==> config.mk <==
export PLATFORM = asap7
export DESIGN_NAME = timer_sequencer
export DESIGN_NICKNAME = d
export VERILOG_FILES = /design/src/rtl/stopwatch_pkg.sv /design/src/rtl/alarm_timer.sv /design/src/rtl/timer_sequencer.sv
export SDC_FILE = /design/constraint.sdc
export NUM_CORES = 1
export LEC_CHECK = 0
export BUFFER_PORTS_ARGS = -buffer_cell BUFx4_ASAP7_75t_R
export CORE_MARGIN = 2.5
export CORE_UTILIZATION = 55
export CORNER = BC
export DETAILED_ROUTE_END_ITERATION = 6
export PLACE_DENSITY = 0.81
export SYNTH_ARGS = -nofsm -noshare
export SYNTH_HDL_FRONTEND = slang
export SYNTH_HIERARCHICAL = 1
export SYNTH_MINIMUM_KEEP_SIZE = 0
export SYNTH_SLANG_ARGS = --single-unit
==> constraint.sdc <==
# times in ps, capacitances in fF
create_clock -name clk -period 380 [get_ports clk]
set_input_delay 19 -clock clk [delete_from_list [all_inputs] [get_ports clk]]
set_output_delay 19 -clock clk [all_outputs]
set_load 10 [all_outputs]
==> src/rtl/stopwatch_pkg.sv <==
// Shared types and constants for the stopwatch sequencer: state encoding,
// button decode, BCD digit maxima and the 9:59.9 count-up limit.
package stopwatch_pkg;

    typedef enum logic [2:0] {
        ST_IDLE  = 3'd0,
        ST_EDIT  = 3'd1,
        ST_ARMED = 3'd2,
        ST_RUN   = 3'd3,
        ST_PAUSE = 3'd4,
        ST_ALARM = 3'd5
    } state_t;

    typedef enum logic [2:0] {
        BTN_NONE  = 3'd0,
        BTN_CLEAR = 3'd1,
        BTN_SET   = 3'd2,
        BTN_GO    = 3'd3,
        BTN_INC   = 3'd4
    } btn_t;

    localparam logic [1:0] SEL_MIN = 2'd0;
    localparam logic [1:0] SEL_ST  = 2'd1;
    localparam logic [1:0] SEL_SU  = 2'd2;

    localparam logic [3:0] MIN_MAX = 4'd9;
    localparam logic [3:0] ST_MAX  = 4'd5;
    localparam logic [3:0] SU_MAX  = 4'd9;

    localparam logic [3:0] LIMIT_MIN    = 4'd9;
    localparam logic [3:0] LIMIT_ST     = 4'd5;
    localparam logic [3:0] LIMIT_SU     = 4'd9;
    localparam logic [3:0] LIMIT_TENTHS = 4'd9;

    function automatic logic [3:0] bcd_wrap_inc(input logic [3:0] d, input logic [3:0] dmax);
        return (d >= dmax) ? 4'd0 : d + 4'd1;
    endfunction

endpackage

==> src/rtl/alarm_timer.sv <==
// Alarm duration and blink counters: alarm starts high on start, toggles every
// BLINK_TICKS ticks, and done fires on the ALARM_TICKS-th tick.
module alarm_timer #(
    parameter int ALARM_TICKS = 100,
    parameter int BLINK_TICKS = 5
) (
    input  logic clk,
    input  logic rst,
    input  logic start,
    input  logic abort,
    input  logic tick,
    output logic alarm,
    output logic done
);

    localparam int AW = $clog2(ALARM_TICKS + 1);
    localparam int BW = $clog2(BLINK_TICKS + 1);

    logic          active;
    logic [AW-1:0] alarm_cnt;
    logic [BW-1:0] blink_cnt;

    assign done = active && tick && (alarm_cnt == AW'(ALARM_TICKS - 1));

    always_ff @(posedge clk) begin
        if (rst || abort) begin
            active    <= 1'b0;
            alarm     <= 1'b0;
            alarm_cnt <= '0;
            blink_cnt <= '0;
        end else if (start) begin
            active    <= 1'b1;
            alarm     <= 1'b1;
            alarm_cnt <= '0;
            blink_cnt <= '0;
        end else if (active && tick) begin
            alarm_cnt <= alarm_cnt + AW'(1);
            if (blink_cnt == BW'(BLINK_TICKS - 1)) begin
                blink_cnt <= '0;
                alarm     <= ~alarm;
            end else begin
                blink_cnt <= blink_cnt + BW'(1);
            end
        end
    end

endmodule

==> src/rtl/timer_sequencer.sv <==
// Stopwatch/timer control FSM: decodes buttons, edits the BCD preset and
// issues registered one-cycle commands to the stopwatch datapath.
module timer_sequencer
    import stopwatch_pkg::*;
#(
    parameter int ALARM_TICKS = 100,
    parameter int BLINK_TICKS = 5
) (
    input  logic       clk,
    input  logic       rst,
    input  logic       tick_100ms,
    input  logic       go_btn,
    input  logic       set_btn,
    input  logic       inc_btn,
    input  logic       clear_btn,
    input  logic [3:0] digit_min,
    input  logic [3:0] digit_st,
    input  logic [3:0] digit_su,
    input  logic [3:0] digit_tenths,
    output logic       start_pulse,
    output logic       stop_pulse,
    output logic       clear_pulse,
    output logic       load_pulse,
    output logic       count_down,
    output logic [3:0] preset_min,
    output logic [3:0] preset_st,
    output logic [3:0] preset_su,
    output logic [1:0] edit_sel,
    output logic       edit_active,
    output logic       alarm,
    output logic       ovf,
    output logic [2:0] state
);

    state_t     state_q, state_nx;
    btn_t       btn;
    logic [3:0] pre_min_nx, pre_st_nx, pre_su_nx;
    logic [1:0] sel_nx;
    logic       cd_nx, ovf_nx;
    logic       start_nx, stop_nx, clear_nx, load_nx;
    logic       preset_zero, at_zero, at_limit;
    logic       alarm_start, alarm_abort, alarm_done;

    assign state       = state_q;
    assign edit_active = (state_q == ST_EDIT);

    assign preset_zero = (preset_min == 4'd0) && (preset_st == 4'd0) && (preset_su == 4'd0);
    assign at_zero     = (digit_min == 4'd0) && (digit_st == 4'd0) &&
                         (digit_su == 4'd0) && (digit_tenths == 4'd0);
    assign at_limit    = (digit_min == LIMIT_MIN) && (digit_st == LIMIT_ST) &&
                         (digit_su == LIMIT_SU) && (digit_tenths == LIMIT_TENTHS);

    // Only the highest-priority pressed button is considered in a cycle.
    always_comb begin
        btn = BTN_NONE;
        if (clear_btn)    btn = BTN_CLEAR;
        else if (set_btn) btn = BTN_SET;
        else if (go_btn)  btn = BTN_GO;
        else if (inc_btn) btn = BTN_INC;
    end

    always_comb begin
        state_nx   = state_q;
        pre_min_nx = preset_min;
        pre_st_nx  = preset_st;
        pre_su_nx  = preset_su;
        sel_nx     = edit_sel;
        cd_nx      = count_down;
        ovf_nx     = ovf;
        start_nx   = 1'b0;
        stop_nx    = 1'b0;
        clear_nx   = 1'b0;
        load_nx    = 1'b0;

        case (state_q)
            ST_IDLE: begin
                if (btn == BTN_GO) begin
                    state_nx = ST_RUN;
                    cd_nx    = 1'b0;
                    start_nx = 1'b1;
                end else if (btn == BTN_SET) begin
                    state_nx = ST_EDIT;
                    sel_nx   = SEL_MIN;
                end
            end
            ST_EDIT: begin
                case (btn)
                    BTN_CLEAR: begin
                        pre_min_nx = 4'd0;
                        pre_st_nx  = 4'd0;
                        pre_su_nx  = 4'd0;
                        sel_nx     = SEL_MIN;
                        state_nx   = ST_IDLE;
                    end
                    BTN_SET: begin
                        if (edit_sel == SEL_SU) begin
                            load_nx  = 1'b1;
                            cd_nx    = 1'b1;
                            sel_nx   = SEL_MIN;
                            state_nx = ST_ARMED;
                        end else begin
                            sel_nx = edit_sel + 2'd1;
                        end
                    end
                    BTN_INC: begin
                        case (edit_sel)
                            SEL_MIN: pre_min_nx = bcd_wrap_inc(preset_min, MIN_MAX);
                            SEL_ST:  pre_st_nx  = bcd_wrap_inc(preset_st, ST_MAX);
                            default: pre_su_nx  = bcd_wrap_inc(preset_su, SU_MAX);
                        endcase
                    end
                    default: ;
                endcase
            end
            ST_ARMED: begin
                if (btn == BTN_CLEAR) begin
                    clear_nx = 1'b1;
                    cd_nx    = 1'b0;
                    state_nx = ST_IDLE;
                end else if (btn == BTN_GO && !preset_zero) begin
                    start_nx = 1'b1;
                    state_nx = ST_RUN;
                end
            end
            ST_RUN: begin
                // Terminal conditions only apply when no button is acted on.
                if (btn == BTN_CLEAR) begin
                    stop_nx  = 1'b1;
                    clear_nx = 1'b1;
                    ovf_nx   = 1'b0;
                    cd_nx    = 1'b0;
                    state_nx = ST_IDLE;
                end else if (btn == BTN_GO) begin
                    stop_nx  = 1'b1;
                    state_nx = ST_PAUSE;
                end else if (count_down && at_zero) begin
                    stop_nx  = 1'b1;
                    state_nx = ST_ALARM;
                end else if (!count_down && at_limit) begin
                    stop_nx  = 1'b1;
                    ovf_nx   = 1'b1;
                    state_nx = ST_PAUSE;
                end
            end
            ST_PAUSE: begin
                if (btn == BTN_CLEAR) begin
                    clear_nx = 1'b1;
                    ovf_nx   = 1'b0;
                    cd_nx    = 1'b0;
                    state_nx = ST_IDLE;
                end else if (btn == BTN_GO && !ovf) begin
                    start_nx = 1'b1;
                    state_nx = ST_RUN;
                end
            end
            ST_ALARM: begin
                if (btn != BTN_NONE || alarm_done) begin
                    clear_nx = 1'b1;
                    state_nx = ST_IDLE;
                end
            end
            default: state_nx = ST_IDLE;
        endcase
    end

    assign alarm_start = (state_nx == ST_ALARM) && (state_q != ST_ALARM);
    assign alarm_abort = (state_q == ST_ALARM) && (state_nx != ST_ALARM);

    always_ff @(posedge clk) begin
        if (rst) begin
            state_q     <= ST_IDLE;
            preset_min  <= 4'd0;
            preset_st   <= 4'd0;
            preset_su   <= 4'd0;
            edit_sel    <= SEL_MIN;
            count_down  <= 1'b0;
            ovf         <= 1'b0;
            start_pulse <= 1'b0;
            stop_pulse  <= 1'b0;
            clear_pulse <= 1'b0;
            load_pulse  <= 1'b0;
        end else begin
            state_q     <= state_nx;
            preset_min  <= pre_min_nx;
            preset_st   <= pre_st_nx;
            preset_su   <= pre_su_nx;
            edit_sel    <= sel_nx;
            count_down  <= cd_nx;
            ovf         <= ovf_nx;
            start_pulse <= start_nx;
            stop_pulse  <= stop_nx;
            clear_pulse <= clear_nx;
            load_pulse  <= load_nx;
        end
    end

    alarm_timer #(
        .ALARM_TICKS (ALARM_TICKS),
        .BLINK_TICKS (BLINK_TICKS)
    ) u_alarm_timer (
        .clk   (clk),
        .rst   (rst),
        .start (alarm_start),
        .abort (alarm_abort),
        .tick  (tick_100ms),
        .alarm (alarm),
        .done  (alarm_done)
    );

endmodule
== Yosys cells after proc, flatten, opt, wreduce, memory -nomap -nowiden ==
Index checks and enable logic that the tools add are counted.
Operators by class
  add/sub/neg operators: 6
  multipliers: 0
  divide/modulo/power cells: 0
  $lt $le $gt $ge: 3
  equal/unequal tests: 34
  shift operators: 0
  multiplexer cells: 60
  bitwise gates (word level): 4
  reduce and logical (&&, ||, !) cells: 49
Operator list (number)
  $mux 3: 17
  $logic_not 4->1: 7
  $mux 4: 6
  $pmux 4 s2: 3
  $mux 1: 23
  $pmux 3 s6: 1
  $logic_and 1x1->1: 16
  $eq 3x3->1 const B: 5
  $ne 3x3->1 const B: 5
  $ne 2x2->1 const B: 7
  $add 4x1->4 const B: 3
  $eq 3x2->1 const B: 4
  $eq 4x4->1 const B: 3
  $reduce_and 5->1: 2
  $reduce_bool 2->1: 5
  $reduce_and 3->1: 3
  $ge 4x4->1 const B: 2
  $pmux 2 s2: 2
  $add 7x1->7 const B: 1
  $eq 7x7->1 const B: 1
  $eq 3x1->1 const B: 2
  $mux 2: 3
  $ne 2x1->1 const B: 3
  $pmux 1 s3: 2
  other kinds (19): 30
Storage, ports and cells
  flip-flop bits (word level): 35
  latch bits: 0
  memory bits (writable): 0
  ROM bits: 0
  bits of input ports: 23
  output and inout bits: 25
  logic and storage cells: 171
  memories: 0

== Depth between registers and ports, before layout ==
Gate-level depths: netlist of the first run.
  depth in word-level cells: 14
  mapped depth: 10
  mapped depth without buffers: 10

== Modules after synthesis ==
The synthesis of the first run kept the hierarchy.
Modules (own cells, without submodules)
  timer_sequencer: times used 1, cells an instance 195, area an instance 22.949 µm², sequential area each 6.415 µm²
  alarm_timer: times used 1, cells an instance 62, area an instance 8.092 µm², sequential area each 3.499 µm²

== Worst setup path after synthesis of the first run ==
Ideal clock, no wire load.
  kind: register -> register
  start point: register u_alarm_timer.active
  end point: register u_alarm_timer.blink_cnt[2]
  setup time: 9.2 ps
  arrival: 215.0 ps
  required time: 370.8 ps
  path slack: 155.8 ps
  stages on the path, launching flop included: 9
  buffers on the path: 0
  period minus slack after synthesis: 224.2 ps
  cell sequence: DFFHQNx1 > OR4x1 > OR5x1 > INVx1 > OR5x1 > AND3x1 > NOR2x1 > AND2x2 > AO32x1
On the way
  word-level cells in the longest chain between the ends: 9
  elaborated cells on any way between the ends: 11
  classes of those cells: eq/ne (2); mux (2); reduce/logical (7)
RTL lines
  start: declaration: RTL line alarm_timer.sv:19  | logic active;
  start signal: assignment: RTL line alarm_timer.sv:27  | active <= 1'b0;
  start signal: assignment: RTL line alarm_timer.sv:32  | active <= 1'b1;
  $logic_and 1x1->1 (2 in series): RTL line alarm_timer.sv:23  | assign done = active && tick && (alarm_cnt == AW'(ALARM_TICKS - 1));
  net alarm_done: RTL line timer_sequencer.sv:42  | logic alarm_start, alarm_abort, alarm_done;
  $logic_or 1x1->1: RTL line timer_sequencer.sv:157  | if (btn != BTN_NONE || alarm_done) begin
  $mux 3: RTL line timer_sequencer.sv:157
  $pmux 3 s6: RTL line timer_sequencer.sv:75  | case (state_q)
  $ne 3x3->1: RTL line timer_sequencer.sv:167  | assign alarm_abort = (state_q == ST_ALARM) && (state_nx != ST_ALARM);
  $logic_and 1x1->1: RTL line timer_sequencer.sv:167
  net alarm_abort: RTL line timer_sequencer.sv:42
  $logic_or 1x1->1: RTL line alarm_timer.sv:26  | if (rst || abort) begin
  $reduce_or 2->1 (no line)
  end signal: assignment: RTL line alarm_timer.sv:42  | blink_cnt <= blink_cnt + BW'(1);
  end: declaration: RTL line alarm_timer.sv:21  | logic [BW-1:0] blink_cnt;
The timed path passes the listed nets, and every way through them passes these cells.
A chain may end at the register's enable or synchronous reset.

== Worst setup path after layout of the first run ==
Same ends and word-level chain as after synthesis.

==> flow_metrics.tcl, run 1 <==
set metrics [dict create \
    status "completed" \
    die_w_um 12.5 \
    path_delay_family "simple AND/OR/NAND/NOR gates" \
    drv_slew 0 \
    dr.pass1.iters 4 \
    ys_seq_elements 34 \
    design.portCount 48 \
    setup.worst_path.class "flip-flop to flip-flop" \
    viasPerCell 6.77 \
    fin_nets 324 \
    ys_seq_area_share_pct 31.9 \
    regArea_um2 9.91 \
    clkSlewWorstSetupHoldPaths_ps 24 \
    r2r_start "u_alarm_timer/active" \
    die_y_um 12.5 \
    setup_viol 0 \
    postCtsSetupBuffers 0 \
    vias 2411 \
    detail-route-antenna-nets 0 \
    syn_inst 257 \
    power_frac_comb_pct 18.4 \
    swShare_pct 27.9 \
    worstPathBufferInverterCount 1 \
    rsz0062_at_grt "false" \
    cts_buffers 5 \
    power_frac_clock_pct 32.5 \
    cp_data_required_time_ps 421 \
    maxCapViolCount 0 \
    wl_per_cell_um 1.81 \
    cts.path.max_buffers 2 \
    max_slew_margin_pct 78.5 \
    area_delta_synth_final_pct 20.0 \
    tightest_slew_ps 68.7 \
    hp-start "rst" \
    drc_errors 0 \
    cp.arrival_ps 274 \
    post-route-period-util_pct 61.3 \
    worst_path_most_repeated_cell "OR5x1" \
    setup.worst_path.start_class "flip-flop" \
    nFillCells 307 \
    synth_nets 280 \
    dp_hpwl_um 523 \
    end_kind "flip-flop" \
    htreeDepth 2 \
    cpMaxStageDelayCell "DFFHQNx1" \
    drtIter0Drc 96 \
    grt_pass1_vias 2241 \
    avgSynthCellArea_um2 0.121 \
    crit_start "u_alarm_timer/active" \
    seq_power_share_pct 49.1 \
    drive_above_1_share_pct 37.7 \
    grt_pass1_wl_mm 1.05 \
    internal_power_uw 204 \
    syn_area_um2 31.0 \
    finalHoldViolations 0 \
    multi_input_area_um2 18.2 \
    grt_max_degree 22 \
    p_sw_uw 79.1 \
    period_needed_ps 233 \
    start_util_pct 57.1 \
    ir_worst_vdd_mv 1.53 \
    wirelength_um 646 \
    diodes 0 \
    fp-row-count 27 \
    grt_use_total_pct 5.11 \
    slowest_delay_ps 50 \
    leakage_uw 0.0250 \
    tns_ps 0 \
    critPathMaxFanout 10 \
    power_density_mw_per_mm2 7600 \
    port_buffers 46 \
    tritoncts "done" \
    clkSinkCount 34 \
    core_area_um2 54.3 \
    total_power_uw 283 \
    yosys_warnings 33 \
    fmax_ghz 4.29 \
    grt-ovfl-total 0 \
    root_buffer "BUFx2" \
    clock_skew_ps 3.57 \
    hp-class "input pin to flip-flop" \
    clk_latency_ps 39 \
    path_cells "OR4x1 > OR5x1 > INVx1 > OR5x1 > AND3x1 > NOR2x1 > AND2x2 > AO32x1" \
    die_area_um2 157 \
    synth_cell_type_count 41 \
    gp_congestion 0.544 \
]
==> state kept, by name, indices dropped and copies added, names as in the netlist, 2 cells and up <==
| name | count |
|---|---|
| preset_st | 3 |
| edit_sel | 2 |
| u_alarm_timer/alarm_cnt | 7 |
| u_alarm_timer/blink_cnt | 3 |
| preset_min | 4 |
| preset_su | 4 |
| state | 3 |
==> metal layers <==
layer	GRT usage [%]	vias to the layer above	routed length (µm)	part of all wire, %
M2	10.4	1267	232	36
M3	9.51	128	289	45
M4	3.32	36	84	13
M7	0	-	0	0
M1	-	980	-	-
M6	0	0	0	0
M5	1.85	0	40	6.2
==> placed cells by master (no fill, tap or decap), drive strengths merged, types with 10 or more instances in the layout <==
cell    count
INV        39
NAND2      14
AOI21      10
OA21       16
AND4       10
OR4        12
AND3       26
OR3        11
AO21       11
BUF        55
AND2       16
DFFHQN     34
==> cell type report <==
type / count / area share [%]
Timing Repair Buffer: 47 / 12.8
Clock buffer: 8 / 2.11
Multi-Input combinational cell: 173 / 49.0
Sequential cell: 34 / 26.6
Tap cell: 54 / 4.23
Tie cell: 1 / 0.117
Inverter: 39 / 5.17
==> worst paths after layout <==
path	end	slack, ps	cells after the start
hold reg to reg	u_alarm_timer/alarm_cnt[5]	47	1
setup reg to reg	u_alarm_timer/blink_cnt[2]	147	8
hold / removal	state[0]	9	3
setup / recovery	u_alarm_timer/blink_cnt[2]	147	8
==> synthesized netlist by cell type (all sizes together) <==
library cell,count,area share (%)
AOI21,10,3.8
XNOR2,5,2.6
OR5,6,2.3
OAI21,5,1.9
INV,39,6.2
NAND3,3,1.6
AO21,11,3.1
AND2,16,5.1
OR4,12,4.0
AO31,2,1.5
AO32,1,0.38
OR2,4,1.1
AND5,4,2.1
AO221,1,0.47
NAND2,14,3.9
OR3,11,3.1
AND3,26,7.4
XOR2,1,0.52
TIELO,1,0.14
BUF,10,3.0
AND4,10,3.4
OA21,16,5.3
DFFHQN,34,32
OA211,3,1.1
NOR3,3,1.6
NOR2,9,2.5
==> cells by family (layout without fill, tap and decap cells) <==
logic type | Yosys count | count (layout) | synth area share (%)
and+or+nand+nor | 118 | 118 | 38.1
AOI/OAI and AO/OA | 49 | 49 | 17.5
buffers and inverters | 49 | 94 | 9.16
DFF | 34 | 34 | 31.9
xor gates and xnor gates | 6 | 6 | 3.15
other | 1 | 1 | 0.141
==> power groups by stage <==
stage          Clock [µW]  Sequential (µW)  Combinational [µW]
2_1_floorplan           0              143                39.2
3_3_place_gp            0              145                51.7
3_5_place_dp            0              145                51.9
4_1_cts              92.0              139                52.2
5_1_grt              96.6              139                54.0
6_report             91.9              139                52.1
==> stage by stage <==
stage	std cells	hold WS (ps)	worst slack (ps)	util (%)	cell area, µm²
after floorplan	257	31.2	156	-	31.0
after global placement	347	40.2	143	67.0	36.4
after detailed placement	347	40.4	139	67.0	36.4
after CTS	356	8.58	148	68.6	37.3
after global routing	356	8.23	138	68.6	37.3
final	356	9.44	147	68.6	37.3
==> tightest hold or removal path: cells and delay by family <==
kind	cells	cell delay [ps]
compound gates	1	7
buf+inv	2	32
==> timing repair <==
action / CTS / global route
resized for setup: 0 / 0
hold buffers: 1 / 0
hold endpoints to repair: 3 / 0
No activity file was read; power rests on OpenSTA's default activity.
==> run 2, diff against run 1 <==
--- a/config.mk
+++ b/config.mk
@@ -5,12 +5,13 @@
 export SDC_FILE = /design/constraint.sdc
 export NUM_CORES = 1
 export LEC_CHECK = 0
+export ABC_AREA = 1
 export BUFFER_PORTS_ARGS = -buffer_cell BUFx4_ASAP7_75t_R
 export CORE_MARGIN = 2.5
-export CORE_UTILIZATION = 55
+export CORE_UTILIZATION = 51
 export CORNER = BC
 export DETAILED_ROUTE_END_ITERATION = 6
-export PLACE_DENSITY = 0.81
+export PLACE_DENSITY = 0.78
 export SYNTH_ARGS = -nofsm -noshare
 export SYNTH_HDL_FRONTEND = slang
 export SYNTH_HIERARCHICAL = 1
==> constraint.sdc (replaced) <==
# times in ps, capacitances in fF
create_clock -name clk -period 204 [get_ports clk]
set_input_delay 10.2 -clock clk [delete_from_list [all_inputs] [get_ports clk]]
set_output_delay 10.2 -clock clk [all_outputs]
set_load 10 [all_outputs]
==> run 2 against run 1 <==
Effect of this change: the flow now finishes with violations (setup timing); first-iteration DRC count decreased by 63%; sequential share of layout area fell by 6.1 points; global-route usage rose by 0.11 points; worst setup slack got worse by 180 ps; combinational power grew to 2.8 times the previous value; hold slack worse by 8.0 ps; die area up 14%; synthesized cell count is 22% higher; critical endpoint is now u_alarm_timer/blink_cnt[0].
==> flow_metrics.tcl, run 2 <==
set metrics [dict create \
    cts_buffers 5 \
    regMostFlops "u_alarm_timer/alarm_cnt" \
    nFillCells 371 \
    ys_seq_elements 34 \
    clock_skew_ps 3.14 \
    setup.worst_path.start_class "flip-flop" \
    synth_commonest_cells "53 x INVx1, 41 x NAND2x1, 37 x NOR2x1" \
    cts.path.max_buffers 2 \
    max_slew_margin_pct 73.0 \
    maxCapViolCount 0 \
    drt-m2-wl_um 273 \
    mostFrequentLayoutCell "BUFx3" \
    start_util_pct 53.2 \
    die_area_um2 178 \
    fin_area_um2 48.3 \
    finalHoldViolations 0 \
    root_buffer "BUFx2" \
    avgSynthCellArea_um2 0.114 \
    yosysTopAreaCellShare_pct 27.9 \
    gp_congestion 0.529 \
    yosysMostFrequentCell "INVx1" \
    violations "setup timing" \
    status "complete, but fails checks" \
    setup_viol 11 \
    grt-ovfl-total 0 \
    synthTopCellsByArea "DFFHQNx1 28%, NAND2x1 10%, NOR2x1 9.1%, AOI21x1 8.5%, INVx1 6.5%" \
    finalWorstSetupSlack_ps -28.7 \
    drtIter0Drc 36 \
    cp_data_required_time_ps 235 \
    diodes 0 \
    die_w_um 13.4 \
    rsz0062_at_grt "true" \
    detail-route-antenna-nets 0 \
    grt_pass1_vias 2744 \
    regArea_um2 9.91 \
    setup.worst_path.class "flip-flop to flip-flop" \
    viasPerCell 5.75 \
    synth_top_area_cell "DFFHQNx1" \
    critPathMaxFanout 5 \
    m4_wirelength_um 84 \
    design.portCount 48 \
    leakage_uw 0.0348 \
    synth_nets 336 \
    clkSlewWorstSetupHoldPaths_ps 25 \
    dpl.cell_count 467 \
    grt_use_total_pct 5.22 \
    cp.arrival_ps 263 \
    top_regs "u_alarm_timer/alarm_cnt x7, preset_min x4, preset_su x4" \
    syn_area_um2 35.6 \
    hp-class "input pin to flip-flop" \
    largest_reg_flops 7 \
    tns_ps -287 \
    drive_above_1_share_pct 40.6 \
    end_kind "flip-flop" \
    r2r_cells 13 \
    port_buffers 46 \
    tritoncts "done" \
    dp_hpwl_um 633 \
    fin_nets 446 \
    layout_common_cells "61 x BUFx3, 51 x INVx1, 45 x BUFx4, 40 x NAND2x1, 37 x NOR2x1" \
    ir_worst_vdd_mv 4.25 \
    dr.pass1.iters 4 \
    die_y_um 13.4 \
    ys.flop_type "DFFHQNx1" \
    grt_max_degree 14 \
    dpl_cell_area_um2 46.3 \
    whs_path_depth 3 \
    clkSinkCount 34 \
    drc_errors 0 \
    vias 2783 \
    core_area_um2 66.9 \
    fp-row-count 30 \
    tightest_slew_ps 86.4 \
    syn_inst 313 \
    async_reset_ff_share_pct 0 \
    wirelength_um 742 \
    multi_input_area_um2 22.4 \
    grt_pass1_wl_mm 1.24 \
    post-route-period-util_pct 114 \
    wl_per_cell_um 1.53 \
    ys_seq_area_share_pct 27.9 \
    htreeDepth 2 \
    synth_cell_type_count 32 \
    wl_m3_um 357 \
    clk_latency_ps 39 \
    period_needed_ps 233 \
    power_density_mw_per_mm2 13200 \
    stdcell_count 484 \
    drv_slew 0 \
    fmax_ghz 4.30 \
    area_delta_synth_final_pct 35.8 \
    yosys_warnings 33 \
]
[run 2: final timing paths]
path / slack [ps] / start / endpoint
max: -29 / u_alarm_timer/alarm_cnt[3] / u_alarm_timer/blink_cnt[0]
min: 1 / rst / state[2]
max reg2reg: -29 / u_alarm_timer/alarm_cnt[3] / u_alarm_timer/blink_cnt[0]
min reg2reg: 37 / ovf / ovf
[run 2: critical path, stage by stage (launching register included)]
cell and delay [ps]:
DFFHQNx1 42, INVx1 7, OR5x1 32, NOR2x1 11, NOR2x1 10, NAND3x1 13, NOR2x1 14, NOR3x1 11
NAND2x1 10, OAI21x1 11, NOR2x1 12, INVx2 11, AND2x6 19, AND4x1 21
[run 2: kinds of logic (layout without fill, tap and decap cells)]
kind of cell | Yosys count | after routing | share of synthesized area (%)
xor+xnor | 5 | 5 | 2.29
flops | 34 | 34 | 27.9
simple gates | 144 | 145 | 41.0
compound gates | 62 | 62 | 19.0
buf+inv | 67 | 177 | 9.67
other cells | 1 | 1 | 0.123
[run 2: per-layer routing]
layer | vias up | GRT usage [%] | part of all wire [%]
M1 | 1203 | - | -
M2 | 1441 | 10.3 | 37
M3 | 113 | 10.5 | 48
M4 | 26 | 2.93 | 11
M5 | 0 | 1.58 | 3.5
M6 | 0 | 0 | 0
M7 | - | 0 | 0
[run 2: timing repair]
| item | CTS | global route |
|---|---|---|
| resized for setup | 3 | 0 |
| cloned | 1 | 0 |
| endpoints found under the hold margin | 10 | 0 |
| hold buffers | 1 | 0 |
| endpoints found under the setup margin | 12 | 13 |
| setup buffers | 1 | 6 |
| pin swaps | 7 | 1 |
[run 2: final cells by class]
cell class / instances / share of cell area, %
Multi-Input combinational cell: 212 / 46.3
Tap cell: 60 / 3.62
Timing Repair Buffer: 109 / 21.2
Clock buffer: 8 / 2.38
Tie cell: 1 / 0.0905
Sequential cell: 34 / 20.5
Inverter: 60 / 5.85
[run 2: stage by stage]
step	utilization (%)	hold slack (ps)	setup WS [ps]	power, µW
after floorplan	-	15.0	-51.6	361
after CTS	71.5	0.546	-29.9	638
after detailed placement	69.2	33.4	-36.2	408
after global placement	69.2	33.0	-32.8	407
after global routing	72.2	0.440	-40.0	656
final	72.2	1.46	-28.7	640
[run 2: where the power goes]
group	internal (µW)	switching [µW]	total [µW]
Sequential	255	3.10	258
Clock	143	92.1	235
Combinational	64.7	82.1	147
Total	463	177	640
==> run 3, diff against run 2 <==
--- a/config.mk
+++ b/config.mk
@@ -7,7 +7,7 @@
 export LEC_CHECK = 0
 export ABC_AREA = 1
 export BUFFER_PORTS_ARGS = -buffer_cell BUFx4_ASAP7_75t_R
-export CORE_MARGIN = 2.5
+export CORE_MARGIN = 3
 export CORE_UTILIZATION = 51
 export CORNER = BC
 export DETAILED_ROUTE_END_ITERATION = 6
==> constraint.sdc (replaced) <==
# times in ps, capacitances in fF
create_clock -name clk -period 204 [get_ports clk]
set_input_delay 10.2 -clock clk [delete_from_list [all_inputs] [get_ports clk]]
set_output_delay 10.2 -clock clk [all_outputs]
set_load 5 [all_outputs]
==> run 3 against run 2 <==
Effect of this change: the run still ends with setup timing unresolved; routed wire length is 2.4% higher; hold slack better by 1.1 ps; worst setup slack got worse by 0.94 ps; core utilization fell by 1.4 points; total power fell by 12%; cell area is 1.2% lower; clock power is 28% lower; maximum frequency down 0.40%; sequential share of layout area grew 0.26 points; critical path depth grew 2; via count is 1.7% lower; critical endpoint is now u_alarm_timer/blink_cnt[1]; largest cell class unchanged.
==> flow_metrics.tcl, run 3 (synthesis gave the netlist of run 2 again) <==
set metrics [dict create \
    power_density_mw_per_mm2 11800 \
    path_cells "INVx4 > NAND2x2 > NOR2x1 > NAND2x1 > NOR2x1 > NOR2x1 > NAND3x1 > NOR2x1 > NOR3x1 > NAND2x1 > OAI21x1 > NOR2x1 > INVx2 > AND2x6 > OA211x2" \
    period_needed_ps 234 \
    layout_common_cells "58 x BUFx3, 51 x INVx1, 46 x BUFx4, 39 x NAND2x1, 37 x NOR2x1" \
    violations "setup timing" \
    total_power_uw 563 \
    grt_max_degree 14 \
    diodes 0 \
    die_area_um2 206 \
    r2r_cells 15 \
    die_y_um 14.4 \
    wl_per_cell_um 1.58 \
    dp_hpwl_um 658 \
    dpl.cell_count 468 \
    fin_nets 443 \
    r2r_slack_ps -30 \
    clock_skew_ps 3.06 \
    cp.arrival_ps 273 \
    dr.pass1.iters 4 \
    slowest_delay_ps 49 \
    root_buffer "BUFx2" \
    fin_area_um2 47.7 \
    drtIter0Drc 34 \
    setup.worst_path.class "flip-flop to flip-flop" \
    wirelength_um 760 \
    gp_congestion 0.523 \
    clk_latency_ps 38 \
    setup_viol 12 \
    path_depth 15 \
    htreeDepth 2 \
    tritoncts "done" \
    cts.path.max_buffers 2 \
    vias 2735 \
    worst_path_most_repeated_cell "NOR2x1" \
    grt_use_total_pct 4.68 \
    clkSlewWorstSetupHoldPaths_ps 24 \
    tightest_slew_ps 85.8 \
    worstPathBufferInverterCount 2 \
    r2r-end "u_alarm_timer/blink_cnt[1]" \
    mostFrequentLayoutCell "BUFx3" \
    preCtsSetupSlack_ps -36.9 \
    stdcell_count 481 \
    r2r_start "u_alarm_timer/active" \
    grt-ovfl-total 0 \
    core_area_um2 67.4 \
    critPathMaxFanout 5 \
    fmax_ghz 4.28 \
    max_slew_margin_pct 73.2 \
    drive_above_1_share_pct 40.4 \
    ir_worst_vdd_mv 3.90 \
    hp-class "input pin to flip-flop" \
    nFillCells 383 \
    grt_pass1_wl_mm 1.28 \
    finalWorstSetupSlack_ps -29.7 \
    path_delay_family "simple AND/OR/NAND/NOR gates" \
    viasPerCell 5.69 \
    hp-start "rst" \
    leakage_uw 0.0342 \
    start_util_pct 52.8 \
    cts_buffers 5 \
    end_kind "flip-flop" \
    tns_ps -295 \
    grt_pass1_vias 2729 \
    cpMaxStageDelayCell "DFFHQNx1" \
    post-route-period-util_pct 115 \
    cp_data_required_time_ps 243 \
    regMostFlops "u_alarm_timer/alarm_cnt" \
    hold_end "state[2]" \
    rsz0062_at_grt "true" \
    detail-route-antenna-nets 0 \
    setup.worst_path.start_class "flip-flop" \
    largest_reg_flops 7 \
    fp-row-count 30 \
    design.portCount 48 \
    whs_path_depth 3 \
    top_regs "u_alarm_timer/alarm_cnt x7, preset_min x4, preset_su x4" \
    port_buffers 46 \
    finalHoldViolations 0 \
    dpl_cell_area_um2 46.3 \
    area_delta_synth_final_pct 34.2 \
    status "complete, but fails checks" \
    die_w_um 14.4 \
    drc_errors 0 \
    drv_slew 0 \
    maxCapViolCount 0 \
    clkSinkCount 34 \
]
==> run 3: cell types whose count changed in the layout (fill, tap and decap cells not counted), sizes merged <==
| cell | previous run | this run |
|---|---|---|
| BUF | 117 | 114 |
==> run 3: final cells by class <==
class	instances	area, µm²	area share (%)
clock buffers	8	0.787	1.65
inverters	60	2.81	5.89
well taps	60	1.75	3.66
multi-input cells	212	22.5	47.0
tie cells	1	0.0437	0.0916
flip-flops and latches	34	9.91	20.8
repair buffers	106	9.99	20.9
==> run 3: metrics by stage <==
step	util [%]	hold slack, ps
floorplan	-	15.0
global placement	68.8	33.6
detailed placement	68.8	33.7
CTS	70.7	2.21
global route	70.9	2.47
finish	70.9	2.57
==> run 3: metal layers <==
layer  routed length [µm]  track usage (%)  vias to the layer above
M1                      -                -                     1197
M2                    269             9.29                     1392
M3                    359             9.02                      124
M4                    111             3.28                       22
M5                     20             1.21                        0
M6                      0                0                        0
M7                      0                0                        -
==> run 3: where the power goes <==
part	internal [µW]	switching, µW
Sequential	255	3.09
Clock	84.0	86.2
Combinational	62.1	72.2
Total	401	162
==> run 3: how the worst max path moves through the flow <==
stage / startpoint / to
floorplan: u_alarm_timer/active / u_alarm_timer/blink_cnt[1]
global placement: u_alarm_timer/alarm_cnt[2] / u_alarm_timer/blink_cnt[0]
detailed placement: u_alarm_timer/active / u_alarm_timer/blink_cnt[1]
CTS: u_alarm_timer/active / u_alarm_timer/alarm_cnt[2]
global route: u_alarm_timer/active / u_alarm_timer/alarm_cnt[6]
finish: u_alarm_timer/active / u_alarm_timer/blink_cnt[1]
==> run 3: repair_timing <==
item                                   4_1_cts  5_1_grt
setup endpoints to repair                   12       13
cloned                                       1        0
endpoints found under the hold margin       10        0
pin swaps                                    9        6
setup buffers                                2        2
hold buffers                                 1        0
resized for setup                            2        1
==> run 3: worst min-delay path: cells and delay by family <==
kind | cells | cell delay, ps
buf+inv | 2 | 35
compound gates | 1 | 8
